$ cat config.mk
export PLATFORM = asap7
export DESIGN_NAME = fft_stage_sequencer_flat
export DESIGN_NICKNAME = d
export VERILOG_FILES = /design/src/rtl/fft_stage_sequencer_if.sv /design/src/rtl/fft_stage_sequencer.sv /design/src/flat_wrapper.sv
export SDC_FILE = /design/constraint.sdc
export NUM_CORES = 1
export LEC_CHECK = 0
export BUFFER_PORTS_ARGS = -buffer_cell BUFx2_ASAP7_75t_R
export CORE_AREA = 1 1 8.4 8.6
export CORNER = TC
export CTS_CLUSTER_DIAMETER = 40
export DETAILED_ROUTE_END_ITERATION = 6
export DIE_AREA = 0 0 9.4 9.6
export GPL_TIMING_DRIVEN = 0
export PLACE_DENSITY = 0.61
export SETUP_SLACK_MARGIN = 20.0
export SYNTH_ARGS = -nofsm -noshare
export SYNTH_HDL_FRONTEND = slang
export SYNTH_SLANG_ARGS = --single-unit
export TNS_END_PERCENT = 50
$ cat constraint.sdc
# times in ps, capacitances in fF
create_clock -name ap_clk -period 280 [get_ports ap_clk]
set_input_delay 42 -clock ap_clk [delete_from_list [all_inputs] [get_ports ap_clk]]
set_output_delay 42 -clock ap_clk [all_outputs]
set_load 2 [all_outputs]
$ cat src/rtl/fft_stage_sequencer_if.sv
// Block-level and stage-core handshake bundle for fft_stage_sequencer.
// master = sequencer side, slave = wrapper/core side.
interface fft_stage_sequencer_if #(
  parameter int IDX_W = 4
);
  logic             ap_start;
  logic             ap_ready;
  logic             ap_done;
  logic             ap_idle;
  logic             ap_continue;
  logic [IDX_W-1:0] cfg_num_stages;
  logic             stg_start;
  logic             stg_ready;
  logic             stg_done;
  logic [IDX_W-1:0] stg_idx;
  logic             src_bank;
  logic             dst_bank;
  logic             out_bank;

  modport master (
    input  ap_start,
    input  ap_continue,
    input  cfg_num_stages,
    input  stg_ready,
    input  stg_done,
    output ap_ready,
    output ap_done,
    output ap_idle,
    output stg_start,
    output stg_idx,
    output src_bank,
    output dst_bank,
    output out_bank
  );

  modport slave (
    output ap_start,
    output ap_continue,
    output cfg_num_stages,
    output stg_ready,
    output stg_done,
    input  ap_ready,
    input  ap_done,
    input  ap_idle,
    input  stg_start,
    input  stg_idx,
    input  src_bank,
    input  dst_bank,
    input  out_bank
  );
endinterface

$ cat src/rtl/fft_stage_sequencer.sv
// Runs the log2(N) radix-2 passes of one FFT frame on the stage core.
// Optional FFT_SEQ_PERF_EN adds perf_cycles / perf_stall counters.
module fft_stage_sequencer #(
  parameter int LOG2N = 10,
  parameter int IDX_W = 4
) (
  input  logic                  ap_clk,
  input  logic                  ap_rst_n,
  fft_stage_sequencer_if.master bus
`ifdef FFT_SEQ_PERF_EN
  ,
  output logic [31:0]           perf_cycles,
  output logic [31:0]           perf_stall
`endif
);

  typedef enum logic [1:0] {
    IDLE,
    ISSUE,
    WAIT,
    FIN
  } state_t;

  localparam logic [IDX_W-1:0] MAX_N = IDX_W'(LOG2N);
  localparam logic [IDX_W-1:0] ONE   = IDX_W'(1);

  state_t           state_q, state_d;
  logic [IDX_W-1:0] n_q, n_d;
  logic [IDX_W-1:0] idx_q, idx_d;
  logic             src_q, src_d;
  logic             dst_q, dst_d;
  logic             out_q, out_d;
  logic             start_q, start_d;
  logic             ready_q, ready_d;
  logic             done_q, done_d;
  logic             idle_q, idle_d;

  logic [IDX_W-1:0] n_cfg;
  logic             last;
  logic             advance;

  assign n_cfg = (bus.cfg_num_stages > MAX_N) ?
                 MAX_N : bus.cfg_num_stages;
  assign last  = (idx_q == n_q - ONE);

  // State and registered outputs; sync active-low reset.
  always_ff @(posedge ap_clk) begin
    if (!ap_rst_n) begin
      state_q <= IDLE;
      n_q     <= '0;
      idx_q   <= '0;
      src_q   <= 1'b0;
      dst_q   <= 1'b1;
      out_q   <= 1'b0;
      start_q <= 1'b0;
      ready_q <= 1'b0;
      done_q  <= 1'b0;
      idle_q  <= 1'b1;
    end else begin
      state_q <= state_d;
      n_q     <= n_d;
      idx_q   <= idx_d;
      src_q   <= src_d;
      dst_q   <= dst_d;
      out_q   <= out_d;
      start_q <= start_d;
      ready_q <= ready_d;
      done_q  <= done_d;
      idle_q  <= idle_d;
    end
  end

  // Next state and next registered outputs.
  always_comb begin
    state_d = state_q;
    n_d     = n_q;
    idx_d   = idx_q;
    src_d   = src_q;
    out_d   = out_q;
    start_d = start_q;
    ready_d = 1'b0;
    done_d  = done_q;
    idle_d  = idle_q;
    advance = 1'b0;
    unique case (state_q)
      IDLE: begin
        if (bus.ap_start) begin
          n_d     = n_cfg;
          ready_d = 1'b1;
          idx_d   = '0;
          src_d   = 1'b0;
          idle_d  = 1'b0;
          if (n_cfg == '0) begin
            // done shows on the first FIN edge
            state_d = FIN;
            out_d   = 1'b0;
          end else begin
            state_d = ISSUE;
            start_d = 1'b1;
          end
        end
      end
      ISSUE: begin
        if (bus.stg_ready) begin
          start_d = 1'b0;
          state_d = WAIT;
          advance = bus.stg_done;
        end
      end
      WAIT: begin
        advance = bus.stg_done;
      end
      FIN: begin
        done_d = 1'b1;
        if (done_q && bus.ap_continue) begin
          state_d = IDLE;
          done_d  = 1'b0;
          idle_d  = 1'b1;
        end
      end
      default: begin
        state_d = IDLE;
      end
    endcase
    if (advance) begin
      if (last) begin
        state_d = FIN;
        done_d  = 1'b1;
        out_d   = ~src_q;
      end else begin
        state_d = ISSUE;
        idx_d   = idx_q + ONE;
        src_d   = ~src_q;
        start_d = 1'b1;
      end
    end
    dst_d = ~src_d;
  end

  assign bus.ap_ready  = ready_q;
  assign bus.ap_done   = done_q;
  assign bus.ap_idle   = idle_q;
  assign bus.stg_start = start_q;
  assign bus.stg_idx   = idx_q;
  assign bus.src_bank  = src_q;
  assign bus.dst_bank  = dst_q;
  assign bus.out_bank  = out_q;

`ifdef FFT_SEQ_PERF_EN
  logic [31:0] cyc_q, cyc_d;
  logic [31:0] stall_q, stall_d;
  logic        busy;
  logic        stall;

  assign busy  = (state_q == ISSUE) || (state_q == WAIT);
  assign stall = start_q && !bus.stg_ready;

  // Perf counters; cleared with ap_ready, frozen outside busy states.
  always_ff @(posedge ap_clk) begin
    if (!ap_rst_n) begin
      cyc_q   <= '0;
      stall_q <= '0;
    end else begin
      cyc_q   <= cyc_d;
      stall_q <= stall_d;
    end
  end

  // Saturating increment / clear for the perf counters.
  always_comb begin
    cyc_d   = cyc_q;
    stall_d = stall_q;
    if (state_q == IDLE && bus.ap_start) begin
      cyc_d   = '0;
      stall_d = '0;
    end else begin
      if (busy && cyc_q != '1) begin
        cyc_d = cyc_q + 32'd1;
      end
      if (stall && stall_q != '1) begin
        stall_d = stall_q + 32'd1;
      end
    end
  end

  assign perf_cycles = cyc_q;
  assign perf_stall  = stall_q;
`endif

endmodule

$ cat src/flat_wrapper.sv
// flat-port wrapper written by rule: the top's interface ports become plain ports
module fft_stage_sequencer_flat 
#(
  parameter int LOG2N = 10,
  parameter int IDX_W = 4
)
  (ap_clk, ap_rst_n, bus_ap_start, bus_ap_continue, bus_cfg_num_stages, bus_stg_ready, bus_stg_done, bus_ap_ready, bus_ap_done, bus_ap_idle, bus_stg_start, bus_stg_idx, bus_src_bank, bus_dst_bank, bus_out_bank);
  fft_stage_sequencer_if #(.IDX_W(IDX_W)) bus_i ();
  input  logic ap_clk;
  input  logic ap_rst_n;
  input wire logic [$bits(bus_i.ap_start)-1:0] bus_ap_start;
  input wire logic [$bits(bus_i.ap_continue)-1:0] bus_ap_continue;
  input wire logic [$bits(bus_i.cfg_num_stages)-1:0] bus_cfg_num_stages;
  input wire logic [$bits(bus_i.stg_ready)-1:0] bus_stg_ready;
  input wire logic [$bits(bus_i.stg_done)-1:0] bus_stg_done;
  output wire logic [$bits(bus_i.ap_ready)-1:0] bus_ap_ready;
  output wire logic [$bits(bus_i.ap_done)-1:0] bus_ap_done;
  output wire logic [$bits(bus_i.ap_idle)-1:0] bus_ap_idle;
  output wire logic [$bits(bus_i.stg_start)-1:0] bus_stg_start;
  output wire logic [$bits(bus_i.stg_idx)-1:0] bus_stg_idx;
  output wire logic [$bits(bus_i.src_bank)-1:0] bus_src_bank;
  output wire logic [$bits(bus_i.dst_bank)-1:0] bus_dst_bank;
  output wire logic [$bits(bus_i.out_bank)-1:0] bus_out_bank;
  assign bus_i.ap_start = bus_ap_start;
  assign bus_i.ap_continue = bus_ap_continue;
  assign bus_i.cfg_num_stages = bus_cfg_num_stages;
  assign bus_i.stg_ready = bus_stg_ready;
  assign bus_i.stg_done = bus_stg_done;
  assign bus_ap_ready = bus_i.ap_ready;
  assign bus_ap_done = bus_i.ap_done;
  assign bus_ap_idle = bus_i.ap_idle;
  assign bus_stg_start = bus_i.stg_start;
  assign bus_stg_idx = bus_i.stg_idx;
  assign bus_src_bank = bus_i.src_bank;
  assign bus_dst_bank = bus_i.dst_bank;
  assign bus_out_bank = bus_i.out_bank;
  fft_stage_sequencer #(.LOG2N(LOG2N), .IDX_W(IDX_W)) u_core (.ap_clk(ap_clk), .ap_rst_n(ap_rst_n), .bus(bus_i));
endmodule
======== Word-level counts from Yosys, hierarchy flattened ========
Cells that the tools add are included.
word-level totals
  flip-flop bits (word level) ............. 17
  input bits .............................. 10
  output and inout port bits .............. 11
cells by class
  add/subtract/negate cells ............... 2
  $lt $le $gt $ge ......................... 1
  equal/unequal tests ..................... 9
  mux-type cells .......................... 37
  bitwise gates (word level) .............. 2
  reductions and logical operators ........ 9
operator list
  kind                 count
  $mux 1               22
  $mux 4               5
  $mux 2               6
  $ne 3x2->1 const B   2
  $pmux 1 s2           3
  $pmux 2 s3           1
  $add 4x1->4 const B  1
  $eq 2x2->1 const B   2
  $eq 4x4->1           1
  $gt 4x4->1 const B   1
  $logic_not 4->1      1
  $reduce_and 2->1     2
  $reduce_and 4->1     1
  $reduce_bool 4->1    1
  $sub 4x1->4 const B  1
  $ne 3x1->1 const B   1
  $reduce_and 3->1     1
  $eq 2x1->1 const B   1
  $logic_not 2->1      1
  $ne 2x1->1 const B   1
  $ne 2x2->1 const B   1
  $not 1->1            2
  $reduce_bool 2->1    1
  $logic_and 1x1->1    1

======== Depth between registers and ports, before layout ========
  depth in word-level cells ............... 8
  gate-level depth with buffers ........... 7
  mapped depth without buffers ............ 5

======== Worst setup path before layout ========
Ideal clock, no wire load.
  path kind ............................... register to register
  start point ............................. register u_core.n_q[2]
  end point ............................... register u_core.idx_q[0] (netlist: u_core.bus.stg_idx[0])
  library setup time ...................... 20.1 ps
  arrival ................................. 232.0 ps
  required time ........................... 259.9 ps
  slack ................................... 27.9 ps
  stages on the path, launching flop included .. 6
  buffers on the path ..................... 0
  period minus slack after synthesis ...... 252.1 ps
  path through ............................ DFFHQNx1 -> XOR2x2 -> AND5x1 -> OA31x2 -> OR3x2 -> AND3x2
between the ends
  cells in the longest elaborated chain, start to end .. 4
RTL lines
  what                      line                        text
  start: declaration        fft_stage_sequencer.sv:28   logic [IDX_W-1:0] n_q, n_d;
  start signal: assignment  fft_stage_sequencer.sv:61   n_q <= n_d;
  $sub 4x1->4               fft_stage_sequencer.sv:44   assign last = (idx_q == n_q - ONE);
  $eq 4x4->1                fft_stage_sequencer.sv:44
  $mux 4                    fft_stage_sequencer.sv:126  if (last) begin
  $mux 4                    fft_stage_sequencer.sv:125  if (advance) begin
  end signal: assignment    fft_stage_sequencer.sv:62   idx_q <= idx_d;
  end: declaration          fft_stage_sequencer.sv:29   logic [IDX_W-1:0] idx_q, idx_d;
No other way between the ends.
A chain may end at the register's enable or synchronous reset.

======== Worst setup path after layout ========
  start point ............................. register u_core.n_q[2]
  end point ............................... register u_core.dst_q (netlist: u_core.bus.dst_bank)
between the ends
  cells in the longest elaborated chain, start to end .. 5
RTL lines
  what                    line                        text
  $sub 4x1->4             fft_stage_sequencer.sv:44
  $eq 4x4->1              fft_stage_sequencer.sv:44
  $mux 1                  fft_stage_sequencer.sv:126
  $mux 1                  fft_stage_sequencer.sv:125
  $not 1->1               fft_stage_sequencer.sv:137  dst_d = ~src_d;
  end signal: assignment  fft_stage_sequencer.sv:64   dst_q <= dst_d;
  end: declaration        fft_stage_sequencer.sv:31   logic dst_q, dst_d;
No other way between the ends.

==> impl_summary.md <==
Run status
The run finished with clean final reports.

Worst hold path
The class of the tightest hold or removal check is in -> reg.

Floorplan
The total I/O pin count is 21. The width of the chip is 9.400 um. The initial utilization of the core area, before any placement, comes to 29.63%. After floorplanning, the core was sized to cover 53.54 um^2. The floorplan step defined a die boundary enclosing 90.24 um^2. The floorplan step set the die height to 9.600 um. After floorplanning, the core was divided into 27 placement rows.

Synthesis
The synthesized design spends more area on one cell type than any other, namely DFFHQNx1. After synthesis, the cell types taking the most area are DFFHQNx1 31%, OA21x2 8.4%, INVx1 4.7%. The synthesized net count is 137. After synthesis the netlist holds a flip-flop and latch count of 17. The share of the Yosys chip area taken by registers is 31.25%. By area, the combinational part of the netlist is dominated by simple AND/OR/NAND/NOR gates. The compound-gate portion of the synthesized area is 23.25%. A synthesized cell averages 0.1249 um^2. The gate count of the mapped netlist is 127. The adder-cell share of the synthesized area is 0%.

The portion of synthesized cell area occupied by the leading cell type is 31.25%. The area fraction in and, or, nand and nor cells after synthesis is 29.04%. The number of library cell types mapped by synthesis is 32. For this run, the number of Yosys warnings is 1. The parity-gate share of the synthesized area counting xor and xnor cells is 7.169%. The summed instance area of the synthesized netlist is 15.86 um^2.

STA
Subtracting the final worst setup slack from the clock period gives 256.6 ps. For the final database, setup skew stands at 3.912 ps. The part of the cycle the worst path needs is 91.63%.

In this run the tightest slew margin relative to its limit is 80.64%. The worst hold slack is 21.85 ps. The number of max-slew violations in the final report was 0. Setup repair after global routing could not meet its margin everywhere. The count of final hold-check violations came to 0.

The aggregate negative setup slack is 0 ps. The timing-limited maximum frequency is 3898 MHz. The setup-violating endpoint count in the final report is 0. The pin slew with the least headroom to its limit is 61.94 ps.

Global routing
Across every metal layer, demand over resource in global routing totals 4.309%. The first global-routing pass estimated 485 um of wire. The via count of the first global-routing pass is 1147.

Entering global routing, the biggest net connects 11 pins. Global routing finished with a remaining overflow of 0.

Power and ir drop
Summed over all nets, the switching power comes to 0.06593 mW. The worst-case IR drop observed on VDD is 0.002008 V. Combinational logic is responsible for 38.0% of the overall power. The cell leakage power is 17.30 nW. In this run the power density over the cells is 10500 nW/um^2. The internal power of the cells totals 0.1364 mW. The switching share of power is 32.58%. Of the total power, registers draw 44.0%.

The clock network fraction of total power is 18.0%.

Worst setup path
STA classifies the critical path endpoint as a flop. Among all stages on the critical path, the largest delay is contributed by DFFHQNx1. STA classifies the critical path startpoint as a flop. Traced cell by cell, the critical path runs through XOR2x2 > OR5x1 > AO31x2 > AND3x2 > OR3x2. For this run, the slowest stage of the critical path takes 72 ps. By startpoint and endpoint, the worst setup path is classified as reg -> reg. Of all nets on the critical path, the largest fanout is 8. For the worst setup path, the data arrival time is 300 ps.

The endpoint required time on the critical path is 323 ps.

Detailed routing
In the final routing, the length of wire on M2 measures 118 um. After detailed routing, the number of vias per cell comes to 5.748. The violation count after the first detailed-route iteration is 15. In the routed design, unresolved DRC markers number 0.

The length of routed M3 wiring is 150 um. The number of detailed-route iterations in the first pass is 2. The routed layout has 1184 vias. The number of routed nets with antenna violations is 0. Dividing the detail-routed wire length by the instance count gives 1.466 um.

The routed wire length is 302 um. The amount of wire on M4 after detailed routing is 19 um.

Clock tree
The H-tree depth is 1. The clock root buffer master is BUFx2. TritonCTS created 3 clock buffers.

At the later pin of the worst-skew pair, clock insertion delay measures 44 ps. The clock net in this run drives a total of 17 sinks. TritonCTS built the clock tree. The post-CTS clock slew at the launch and capture registers of the worst setup and hold paths is 28 ps. The buffer depth of the longest clock path is 2.

For this design, the CTS-stage hold fixing added 0 buffers.

Placed design
The detailed placer's ending HPWL is 242.2 um. Routability-driven placement finished with a final weighted congestion of 0.4881. The quantity of I/O buffers inserted on ports is 20.

Layout
The repair_antennas step left the layout with diodes totalling 0. The leading cell type in the layout, fill and taps excluded is BUFx2. The layout has 268 filler cells. The net count of the finished layout is 163. The area overhead of the layout relative to synthesis is 21.51%. The fraction of final layout cells sized beyond drive strength 1 is 49.34%.

In the layout the commonest cells are 26 x BUFx2, 17 x INVx1, 17 x DFFHQNx1.

Run
The count of maximum capacitance violations is 0.
==> routing by layer <==
metal | vias to the layer above | part of all wire (%) | track usage, %
M1 | 490 | - | -
M2 | 638 | 39 | 8.605
M3 | 43 | 50 | 8.749
M4 | 13 | 6.3 | 1.916
M5 | 0 | 4.3 | 1.704
M6 | 0 | 0 | 0
M7 | - | 0 | 0
==> stage by stage <==
step                setup slack [ps]  cells  power (mW)  cell area [um^2]  utilization [%]
floorplan                      27.92    127      0.1557             15.86                -
global placement               20.85    201      0.1681             18.90            35.29
detailed placement             19.55    201      0.1694             18.90            35.29
finish                         23.43    206      0.2024             19.27            36.00
CTS                            20.78    205      0.2038             19.19            35.84
global route                   17.18    206      0.2092             19.27            36.00
==> power by group through the flow <==
stage	Combinational, mW	Clock, mW	Sequential, mW
after floorplan	0.0642	0	0.0915
after global placement	0.0760	0	0.0921
after detailed placement	0.0772	0	0.0922
after CTS	0.0773	0.0374	0.0890
after global routing	0.0806	0.0391	0.0894
final	0.0769	0.0365	0.0890
==> critical path: cells and delay by family (launching register included) <==
family / cells / cell delay (ps)
and+or+nand+nor: 3 / 109
DFF: 1 / 72
xor gates and xnor gates: 1 / 40
AOI/OAI and AO/OA: 1 / 32
==> state kept, by name (all words and copies together) (netlist names) <==
name / count
u_core.bus.ap_done: 1
u_core.bus.ap_idle: 1
u_core.bus.ap_ready: 1
u_core.bus.dst_bank: 1
u_core.bus.out_bank: 1
u_core.bus.src_bank: 1
u_core.bus.stg_idx: 4
u_core.bus.stg_start: 1
u_core.n_q: 4
u_core.state_q: 2
==> cell families after synthesis <==
logic type | Yosys count
compound gates | 30
xor+xnor | 7
buf+inv | 25
flops | 17
simple gates | 48
==> area by class of cell <==
cell class | instances | area, um^2 | share of cell area (%)
plain buffers | 6 | 0.6124 | 3.177
clock buffers | 4 | 0.2916 | 1.513
inverters | 19 | 0.8602 | 4.463
multi-input cells | 85 | 9.433 | 48.94
flip-flops and latches | 17 | 4.957 | 25.72
well taps | 54 | 1.575 | 8.169
repair buffers | 21 | 1.545 | 8.018
==> final timing paths <==
path / start / end / slack, ps / cells after the start
hold / removal: bus_cfg_num_stages[1] / u_core.n_q[1] / 22 / 2
hold reg to reg: u_core.bus.ap_idle / u_core.bus.ap_idle / 73 / 2
setup / recovery: u_core.n_q[2] / u_core.bus.dst_bank / 23 / 5
setup reg to reg: u_core.n_q[2] / u_core.bus.dst_bank / 23 / 5
==> what timing repair did <==
item | CTS | global route
setup buffers | 0 | 1
gates resized for setup | 0 | 0
setup endpoints to repair | 0 | 5
==> cell usage after synthesis, drive strengths merged <==
cell type  number
INV            19
DFFHQN         17
OA21           13
AND3           11
AND2            8
BUF             6
NAND2           6
OR3             6
NOR2            5
AND5            4
AO21            4
OAI21           4
OR4             4
XNOR2           4
OA211           3
XOR2            3
AO31            2
OR5             2
AND4            1
AO221           1
AOI211          1
AOI22           1
NOR3            1
OA31            1
Power figures use the tool's default switching activity.
